==> src/rtl/dm_arbiter.sv <==
// Two-master arbiter for the shared data-memory port: the pipelined core's M stage
// versus a word-wide DMA/loader that gets bounded bursts and a bounded wait.
module dm_arbiter #(
   parameter int BURST_MAX = 4,
   parameter int WAIT_MAX  = 8,
   parameter int DM_WORDS  = 3072
) (
   input  logic        Clk,
   input  logic        Rst,
   input  logic        cpu_req,
   input  logic        cpu_wr,
   input  logic [31:0] cpu_addr,
   input  logic [31:0] cpu_wd,
   input  logic [2:0]  cpu_op,
   input  logic [31:0] cpu_wpc,
   output logic [31:0] cpu_rd,
   output logic        cpu_stall,
   input  logic        dma_req,
   input  logic        dma_wr,
   input  logic [31:0] dma_addr,
   input  logic [31:0] dma_wd,
   input  logic        dma_last,
   output logic        dma_gnt,
   output logic [31:0] dma_rd,
   output logic        dma_err,
   output logic        dm_wr,
   output logic [31:0] dm_a,
   output logic [31:0] dm_wd,
   output logic [2:0]  dm_op,
   output logic [31:0] dm_wpc,
   input  logic [31:0] dm_rd
);

   localparam logic [2:0]  DMOP_WORD  = 3'd0;
   localparam logic [31:0] ADDR_LIMIT = 32'(4 * DM_WORDS);
   localparam logic [3:0]  WAIT_LAST  = 4'(WAIT_MAX - 1);
   localparam logic [3:0]  BURST_LAST = 4'(BURST_MAX - 1);

   typedef enum logic [0:0] {
      CPU_OWN = 1'b0,
      DMA_OWN = 1'b1
   } state_t;

   state_t      state_r;
   state_t      state_nxt_s;
   logic [3:0]  wait_cnt_r;
   logic [3:0]  wait_nxt_s;
   logic [3:0]  beat_cnt_r;
   logic [3:0]  beat_nxt_s;
   logic        go_dma_s;
   logic        go_cpu_s;
   logic        dma_err_s;

   function automatic logic addr_out_of_range(input logic [31:0] addr);
      return (addr >= ADDR_LIMIT);
   endfunction

   // Handover conditions: bounded DMA wait and bounded burst under CPU contention
   always_comb begin
      go_dma_s = dma_req & (~cpu_req | (wait_cnt_r == WAIT_LAST));
      go_cpu_s = ~dma_req | dma_last | (cpu_req & (beat_cnt_r == BURST_LAST));
   end

   // Next ownership state
   always_comb begin
      state_nxt_s = state_r;
      case (state_r)
         CPU_OWN: begin
            if (go_dma_s) begin
               state_nxt_s = DMA_OWN;
            end else begin
               state_nxt_s = CPU_OWN;
            end
         end
         DMA_OWN: begin
            if (go_cpu_s) begin
               state_nxt_s = CPU_OWN;
            end else begin
               state_nxt_s = DMA_OWN;
            end
         end
         default: state_nxt_s = CPU_OWN;
      endcase
   end

   // Next values of the wait and beat counters
   always_comb begin
      wait_nxt_s = 4'd0;
      beat_nxt_s = 4'd0;
      case (state_r)
         CPU_OWN: begin
            if (go_dma_s) begin
               wait_nxt_s = 4'd0;
            end else if (dma_req & cpu_req) begin
               wait_nxt_s = wait_cnt_r + 4'd1;
            end else begin
               wait_nxt_s = 4'd0;
            end
            beat_nxt_s = 4'd0;
         end
         DMA_OWN: begin
            wait_nxt_s = 4'd0;
            if (go_cpu_s) begin
               beat_nxt_s = 4'd0;
            end else if (dma_req) begin
               beat_nxt_s = beat_cnt_r + 4'd1;
            end else begin
               beat_nxt_s = beat_cnt_r;
            end
         end
         default: begin
            wait_nxt_s = 4'd0;
            beat_nxt_s = 4'd0;
         end
      endcase
   end

   // Ownership state and counters; reset wins over an in-flight beat
   always_ff @(posedge Clk) begin
      if (Rst) begin
         state_r    <= CPU_OWN;
         wait_cnt_r <= 4'd0;
         beat_cnt_r <= 4'd0;
      end else begin
         state_r    <= state_nxt_s;
         wait_cnt_r <= wait_nxt_s;
         beat_cnt_r <= beat_nxt_s;
      end
   end

   // Out-of-range DMA beats still count as beats but never reach memory
   always_comb begin
      if ((state_r == DMA_OWN) && dma_req) begin
         dma_err_s = addr_out_of_range(dma_addr);
      end else begin
         dma_err_s = 1'b0;
      end
   end

   // Memory port mux and read-data steering
   always_comb begin
      dm_wr     = 1'b0;
      dm_a      = 32'd0;
      dm_wd     = 32'd0;
      dm_op     = DMOP_WORD;
      dm_wpc    = 32'd0;
      cpu_rd    = 32'd0;
      dma_rd    = 32'd0;
      cpu_stall = 1'b0;
      case (state_r)
         CPU_OWN: begin
            dm_wr  = cpu_req & cpu_wr;
            dm_a   = cpu_addr;
            dm_wd  = cpu_wd;
            dm_op  = cpu_op;
            dm_wpc = cpu_wpc;
            cpu_rd = dm_rd;
         end
         DMA_OWN: begin
            dm_wr     = dma_req & dma_wr & ~dma_err_s;
            dm_a      = {dma_addr[31:2], 2'b00};
            dm_wd     = dma_wd;
            dm_op     = DMOP_WORD;
            dm_wpc    = 32'd0;
            dma_rd    = dm_rd;
            cpu_stall = cpu_req;
         end
         default: begin
            dm_wr = 1'b0;
         end
      endcase
   end

   assign dma_gnt = (state_r == DMA_OWN);
   assign dma_err = dma_err_s;

   dm_arbiter_chk #(
      .WAIT_MAX (WAIT_MAX)
   ) u_chk (
      .Clk       (Clk),
      .Rst       (Rst),
      .dma_gnt   (dma_gnt),
      .cpu_stall (cpu_stall),
      .dma_err   (dma_err),
      .dm_wr     (dm_wr),
      .wait_cnt  (wait_cnt_r),
      .beat_cnt  (beat_cnt_r)
   );

endmodule

// Invariants of the arbiter: rejected beats never write, stalls only under DMA
// ownership, and the counters stay inside their operating range.
module dm_arbiter_chk #(
   parameter int WAIT_MAX = 8
) (
   input logic       Clk,
   input logic       Rst,
   input logic       dma_gnt,
   input logic       cpu_stall,
   input logic       dma_err,
   input logic       dm_wr,
   input logic [3:0] wait_cnt,
   input logic [3:0] beat_cnt
);

   a_err_no_write: assert property (@(posedge Clk) disable iff (Rst) !(dma_err && dm_wr));
   a_stall_owned:  assert property (@(posedge Clk) disable iff (Rst) cpu_stall |-> dma_gnt);
   a_wait_bound:   assert property (@(posedge Clk) disable iff (Rst) wait_cnt <= 4'(WAIT_MAX - 1));
   a_beat_idle:    assert property (@(posedge Clk) disable iff (Rst) !dma_gnt |-> (beat_cnt == 4'd0));

endmodule

==> config.mk <==
export PLATFORM = ihp-sg13g2
export DESIGN_NAME = dm_arbiter
export DESIGN_NICKNAME = d
export VERILOG_FILES = /design/src/rtl/dm_arbiter.sv
export SDC_FILE = /design/constraint.sdc
export NUM_CORES = 1
export LEC_CHECK = 0
export BUFFER_PORTS_ARGS = -buffer_cell sg13g2_buf_2
export CORE_MARGIN = 25
export CORE_UTILIZATION = 32
export CTS_BUF_LIST = sg13g2_buf_16
export DETAILED_ROUTE_END_ITERATION = 6
export PLACE_DENSITY_LB_ADDON = 0.2
export SYNTH_ARGS = -nofsm -noshare
export SYNTH_HDL_FRONTEND = slang
export SYNTH_SLANG_ARGS = --single-unit
==> constraint.sdc <==
create_clock -name Clk -period 1.73 [get_ports Clk]
set_input_delay 0.173 -clock Clk [delete_from_list [all_inputs] [get_ports Clk]]
set_output_delay 0.173 -clock Clk [all_outputs]
set_load 0.02 [all_outputs]
==> summary.txt, run 1 <==
outcome - complete, no violations
DR vias/cell - 4.86
reg2reg start - dma_gnt$_SDFF_PP0_
post-CTS setup repair buffer count - 0
main combinational cell family by area after synthesis - simple AND/OR/NAND/NOR gates
IO buf count - 366
Main synth FF type - dfrbpq_1
Final Hold Vio Count - 0
initial core utilization - 33.8%
vias - 3084
startpoint types - flip-flop
num ports - 369
power consumption - 0.00133 W
initial antenna violation count - 0
setup ws final - 0.333 ns
flops & latches, synth - 9
Yosys cell types - 26
top cells by area, synth - mux2_1 36%, nor2b_1 20%, dfrbpq_1 14%
ANT cells - 0
CP Capture Type - output pin
Final Skew - 0.000475 ns
Crit Path Max Fanout - 8
most frequent cell after synthesis - nor2b_1
P&R area growth vs syn - 115%
synth warn - 1
Bufs on Longest Clock Path - 2
Rows - 25
leak pwr - 215 nW
final wirelength - 22700 um
Slew Limit Fails - 0
# fillers - 494
Rel. slew slack - 91.2%
largest net degree at the start of global routing - 9
grt Metal4 use - 0.564%
# hold bufs at CTS - 0
WL per Instance - 35.8 um
global route total overflow - 0
pwr dens - 197 nW/um^2
top-area cell type share of the netlist area - 35.8%
Initial DRC Count - 198
# clock sinks - 9
Final #Nets - 838
WP data arrival - 1.22 ns
worst r2r dst - wait_cnt_r[1]$_SDFF_PP0_
min Tclk post-route - 1.40 ns
Clock Root Buffer - buf_16
vias in the first global route - 3046
R2R Setup Slk - 0.63 ns
dpl cell area - 6600 sq um
final setup violation count - 0
Post-CTS Resized - 0
All-Layer GR Usage - 12.9%
fraction of layout cells with a size suffix above 1 - 59.2%
Seq/Total Area, Yosys - 14.0%
mux cell area share after synthesis - 35.8%
first-pass GRT wire length - 29300 um
final antenna-violating net count - 0
Die ar. - 22200 sq um
GR Util Metal3 - 19.9%
Simple-Gate Fraction of Synth Area - 39.5%
pin slew with the least headroom to its limit - 0.220 ns
Max Cap Viol - 0
DR pass1 iterations - 4
Worst Path Required - 1.56 ns
DP Worst Slack - 0.466 ns
core area - 9300 sq um
worst hold stages - 2
Final Wtd Congestion - 0.736
Syn Inst Count - 235
drc violations - 0
period utilization - 80.8%
Metal2 usage - 32.6%
Synth Area per Inst - 13.4 sq um
Clk Latency, worst-skew pair - 0.12 ns
Hold Crit Start - cpu_req
largest area contributor in the netlist - mux2_1
number of buffers created by CTS - 3
final setup TNS - 0 ns
area share of xor/xnor cells in the synthesized design - 2.31%
Hold EP - wait_cnt_r[3]$_SDFF_PP0_
H-tree level count - 1
Detailed Place HPWL - 21400 um
worst-case reg-to-reg path depth - 6
Die H - 149 um
Hold WC Path Type - primary input to flip-flop
Setup CP Type - flip-flop to output pin
mapped cell area - 3140 sq um
max-fanout violation count - 0
post-synthesis compound-gate area fraction - 0.694%
CTS tree - done
RSZ-0062 raised after global routing - false
Die Wd - 149 um
list of most frequent post-synthesis cells - 69 x nor2b_1, 62 x mux2_1, 33 x and2_1
Final Cell Area - 6750 sq um
maximum vdd drop - 0.00398 V
TAP cells - 0
busiest grt layer - Metal2
Clk pin slew, worst setup/hold paths - 0.02 ns
Max Clk Rate - 716 MHz
[cell usage in the layout, fill, tap and decap left out, drive strengths merged]
cell,count
a21o,1
and2,33
dfrbpq,9
xor2,3
xnor2,2
nor2,11
tiehi,9
nand2,7
nor4,5
or2,1
nand3,4
inv,3
nor2b,69
and4,1
or3,1
mux2,62
buf,410
o21ai,1
nor3,2
nand2b,1
[critical path, cell delays in order (launching register included)]
cell and delay (ns):
dfrbpq_1 0.25, buf_2 0.12, buf_1 0.16, buf_1 0.25, mux2_1 0.22, buf_2 0.11
[per-layer routing]
| metal | vias to the layer above | wire length [um] |
|---|---|---|
| Metal2 | 1428 | 12000 |
| Metal3 | 88 | 9890 |
| Metal5 | - | 0 |
| Metal1 | 1568 | - |
| Metal4 | 0 | 878 |
[power breakdown]
part	internal (W)	switching [W]
registers	0.000285	0.00000219
clock network	0.000254	0.0000725
logic	0.000357	0.000360
total	0.000896	0.000435
[worst max-delay path by stage]
stage,from,end,slack (ns),cells past startpoint
after floorplan,dma_gnt$_SDFF_PP0_,dm_a[14],0.81,4
after global placement,dma_gnt$_SDFF_PP0_,dma_rd[14],0.54,5
after global routing,dma_gnt$_SDFF_PP0_,dm_a[5],0.25,5
after detailed placement,dma_gnt$_SDFF_PP0_,dm_a[29],0.47,5
final,dma_gnt$_SDFF_PP0_,dm_a[29],0.33,5
after CTS,dma_gnt$_SDFF_PP0_,dm_a[29],0.33,5
[state kept, by name (all words and copies together) (netlist names)]
name / count
wait_cnt_r: 4
beat_cnt_r: 4
dma_gnt: 1
[final cells by class]
| class | count | area (sq um) | area share, % |
|---|---|---|---|
| Clock buffer | 3 | 136 | 2.02 |
| Clock inverter | 1 | 5.44 | 0.0807 |
| Inverter | 2 | 10.9 | 0.161 |
| Multi-Input combinational cell | 204 | 2460 | 36.4 |
| Sequential cell | 9 | 441 | 6.54 |
| Tie cell | 9 | 65.3 | 0.968 |
| Timing Repair Buffer | 407 | 3630 | 53.8 |
[metrics by stage]
stage | hold WS, ns | instances | util, %
finish | 0.263 | 635 | 72.5
global route | 0.284 | 635 | 72.5
CTS | 0.262 | 635 | 72.5
detailed placement | 0.289 | 631 | 71.0
global placement | 0.274 | 630 | 70.9
floorplan | 0.264 | 243 | -
[kinds of logic (layout without fill, tap and decap cells)]
group,after synthesis,in the layout
AOI/OAI and AO/OA,2,2
xor gates and xnor gates,5,5
buffers and inverters,21,413
DFF,9,9
muxes,62,62
other,1,9
and+or+nand+nor,135,135
Power figures use the tool's default switching activity.
==> run 2, diff against run 1 <==
Settings changed: ABC_AREA set to 1, CORE_UTILIZATION 32 to 31.
Clock period 1.73 ns to 1.35 ns, I/O delays scaled along.
==> run 2 against run 1 <==
Sequential share of layout area fell by 0.11 points. Register-to-register slack worse by 0.26 ns. Clock-buffer cell count unchanged. Non-clock buffer count shrank 9. Critical path depth stayed put. Clock skew hardly changed. Critical endpoint is now dm_wpc[16]. Largest cell class unchanged. Largest power group unchanged. Highest routed layer unchanged.
==> summary.txt, run 2 <==
WP data arrival - 1.10 ns (-0.12 ns)
GR Util Metal3 - 20.3% (+0.37 points)
# fillers - 604 (+22%)
H-tree level count - 1 (unchanged)
Worst Setup EP - dm_wpc[16]
P&R area growth vs syn - 105%
mux cell area share after synthesis - 31.5% (-4.4 points)
maximum vdd drop - 0.00239 V (-40%)
pin slew with the least headroom to its limit - 0.201 ns (-0.0188 ns)
Rel. slew slack - 92.0% (+0.75 points)
Seq pwr share - 21.6% (about the same)
DR pass1 iterations - 4 (unchanged)
Setup CP Type - flip-flop to output pin
Clk pin slew, worst setup/hold paths - 0.02 ns (about the same)
max-fanout violation count - 0 (unchanged)
first-pass GRT wire length - 27700 um (-5.4%)
final setup violation count - 0 (unchanged)
mapped cell area - 3340 sq um (+6.5%)
RSZ-0062 raised after global routing - false
fraction of layout cells with a size suffix above 1 - 55.8% (-3.4 points)
switching pwr - 0.000566 W (+30%)
global route total overflow - 0 (unchanged)
Post-Place Cells - 677 (+7.3%)
leak pwr - 280 nW (+30%)
post-synthesis compound-gate area fraction - 2.17% (+1.5 points)
startpoint types - flip-flop
Yosys cell types - 21 (-19%)
WL per Instance - 30.9 um (-14%)
Clock Root Buffer - buf_16
Die ar. - 23700 sq um (+6.6%)
Initial DRC Count - 170 (-14%)
vias - 3075 (-0.29%)
Final Cell Area - 6860 sq um (+1.7%)
Crit Path Max Fanout - 8 (unchanged)
worst r2r dst - beat_cnt_r[3]$_SDFF_PP0_
initial antenna violation count - 0 (unchanged)
Detailed Place HPWL - 19800 um (-7.9%)
busiest grt layer - Metal2
vias in the first global route - 3201 (+5.1%)
# hold bufs at CTS - 0 (unchanged)
core area - 10500 sq um (+13%)
Max Clk Rate - 807 MHz
largest net degree at the start of global routing - 9 (unchanged)
outcome - complete, no violations
Slew Limit Fails - 0 (unchanged)
drc violations - 0 (unchanged)
commonest non-fill, non-tap cells in the layout - 372 x buf_2, 70 x nor2b_1, 58 x mux2_1, 48 x inv_1, 41 x nand2_1
final setup TNS - 0 ns (unchanged)
worst hold stages - 3 (+1)
CP Capture Type - output pin
dpl cell area - 6720 sq um (+1.8%)
Bufs on Longest Clock Path - 2 (unchanged)
largest area contributor in the netlist - mux2_1
worst-case reg-to-reg path depth - 5 (-1)
Final Non-Filler Cells - 681 (+7.2%)
IO buf count - 366 (unchanged)
Final #Nets - 884 (+5.5%)
list of most frequent post-synthesis cells - 70 x nor2b_1, 58 x mux2_1, 47 x inv_1
Max Cap Viol - 0 (unchanged)
post-CTS setup repair buffer count - 0 (unchanged)
synth warn - 1 (unchanged)
Syn Inst Count - 290 (+23%)
top-area cell type share of the netlist area - 31.5% (-4.4 points)
Clk Latency, worst-skew pair - 0.12 ns (about the same)
Metal2 usage - 24.8% (-7.7 points)
Post-CTS Resized - 0 (unchanged)
Internal Power - 0.00114 W (+27%)
worst setup path startpoint - dma_gnt$_SDFF_PP0_
pwr dens - 249 nW/um^2 (+26%)
num ports - 369 (unchanged)
most frequent cell after synthesis - nor2b_1
Hold WC Path Type - primary input to flip-flop
Die H - 154 um (+3.2%)
final antenna-violating net count - 0 (unchanged)
Clock Power Share - 24.7% (+0.2 points)
Sw Ratio - 33.1% (+0.48 points)
grt Metal4 use - 0% (-0.56 points)
reg2reg start - dma_gnt$_SDFF_PP0_
Final Wtd Congestion - 0.697 (-5.3%)
CTS tree - done
Die Wd - 154 um (+3.2%)
top cells by area, synth - mux2_1 31%, nor2b_1 19%, dfrbpq_1 13%
TAP cells - 0 (unchanged)
main combinational cell family by area after synthesis - simple AND/OR/NAND/NOR gates
Worst Path Required - 1.22 ns (-0.34 ns)
Final Hold Vio Count - 0 (unchanged)
most common cell after layout, fill and taps aside - buf_2
DR vias/cell - 4.52 (-7.0%)
combinational group share of total power - 53.8% (about the same)
flops & latches, synth - 9 (unchanged)
final design utilization - 65.2% (-7.4 points)
min Tclk post-route - 1.24 ns
Seq/Total Area, Yosys - 13.2% (-0.86 points)
Main synth FF type - dfrbpq_1
Simple-Gate Fraction of Synth Area - 36.8% (-2.6 points)
area share of xor/xnor cells in the synthesized design - 0.868% (-1.4 points)
final wirelength - 21000 um (-7.5%)
R2R Setup Slk - 0.37 ns (-0.26 ns)
number of buffers created by CTS - 3 (unchanged)
initial core utilization - 31.7% (-2.0 points)
Rows - 27 (+8.0%)
power consumption - 0.00171 W (+28%)
Synth Area per Inst - 11.5 sq um (-14%)
ANT cells - 0 (unchanged)
All-Layer GR Usage - 11.2% (-1.7 points)
Final Skew - 0.000448 ns (-0.0000266 ns)
period utilization - 91.7%
# clock sinks - 9 (unchanged)
run 2: cell types whose count changed after synthesis, moves of 4 or more:
cell,delta
a21oi_1,+6
and2_1,-33
buf_1,-4
inv_1,+45
mux2_1,-4
nand2_1,+35
nor2_1,+10
run 2: worst min-delay path by stage:
stage                                     to  slack, ns                     start
floorplan           wait_cnt_r[3]$_SDFF_PP0_       0.23                   cpu_req
global placement    wait_cnt_r[0]$_SDFF_PP0_       0.26  wait_cnt_r[0]$_SDFF_PP0_
detailed placement  wait_cnt_r[0]$_SDFF_PP0_       0.27  wait_cnt_r[0]$_SDFF_PP0_
CTS                 wait_cnt_r[3]$_SDFF_PP0_       0.22                   cpu_req
global route        wait_cnt_r[3]$_SDFF_PP0_       0.23                   cpu_req
finish              wait_cnt_r[3]$_SDFF_PP0_       0.21                   cpu_req
run 2: layout make-up:
class | instances | area, sq um | area share (%)
clock inverters | 1 | 5.44 | 0.0793
inverters | 48 | 267 | 3.89
flip-flops and latches | 9 | 441 | 6.42
clock buffers | 3 | 136 | 1.98
repair buffers | 398 | 3560 | 51.9
multi-input cells | 213 | 2390 | 34.8
tie cells | 9 | 65.3 | 0.952
run 2: layer usage:
layer / share of wire, % / up-vias / routed length [um]
Metal1: - / 1667 / -
Metal2: 47 / 1378 / 9880
Metal3: 52 / 30 / 11000
Metal4: 0.93 / 0 / 196
Metal5: 0 / - / 0
run 2: power groups by stage:
stage	Combinational, W	Clock (W)	Sequential [W]
2_1_floorplan	0.000435	0	0.000370
3_3_place_gp	0.000899	0	0.000371
3_5_place_dp	0.000914	0	0.000371
4_1_cts	0.000917	0.000426	0.000368
5_1_grt	0.000976	0.000438	0.000368
6_report	0.000918	0.000421	0.000368
run 2: kinds of logic after synthesis:
family | after synthesis
other | 1
AOI/OAI and AO/OA | 8
and+or+nand+nor | 145
xor gates and xnor gates | 2
buffers and inverters | 67
DFF | 9
muxes | 58
run 2: metrics by stage:
| stage | hold slack, ns | setup WS [ns] |
|---|---|---|
| floorplan | 0.226 | 0.471 |
| global placement | 0.262 | 0.260 |
| detailed placement | 0.270 | 0.249 |
| CTS | 0.218 | 0.112 |
| global route | 0.231 | 0.0246 |
| finish | 0.211 | 0.111 |
run 2: critical path, cell delays in order (launching register included):
cell and delay (ns):
dfrbpq_1 0.24, buf_2 0.18, buf_1 0.21, buf_1 0.19, nor2b_1 0.06, buf_2 0.11
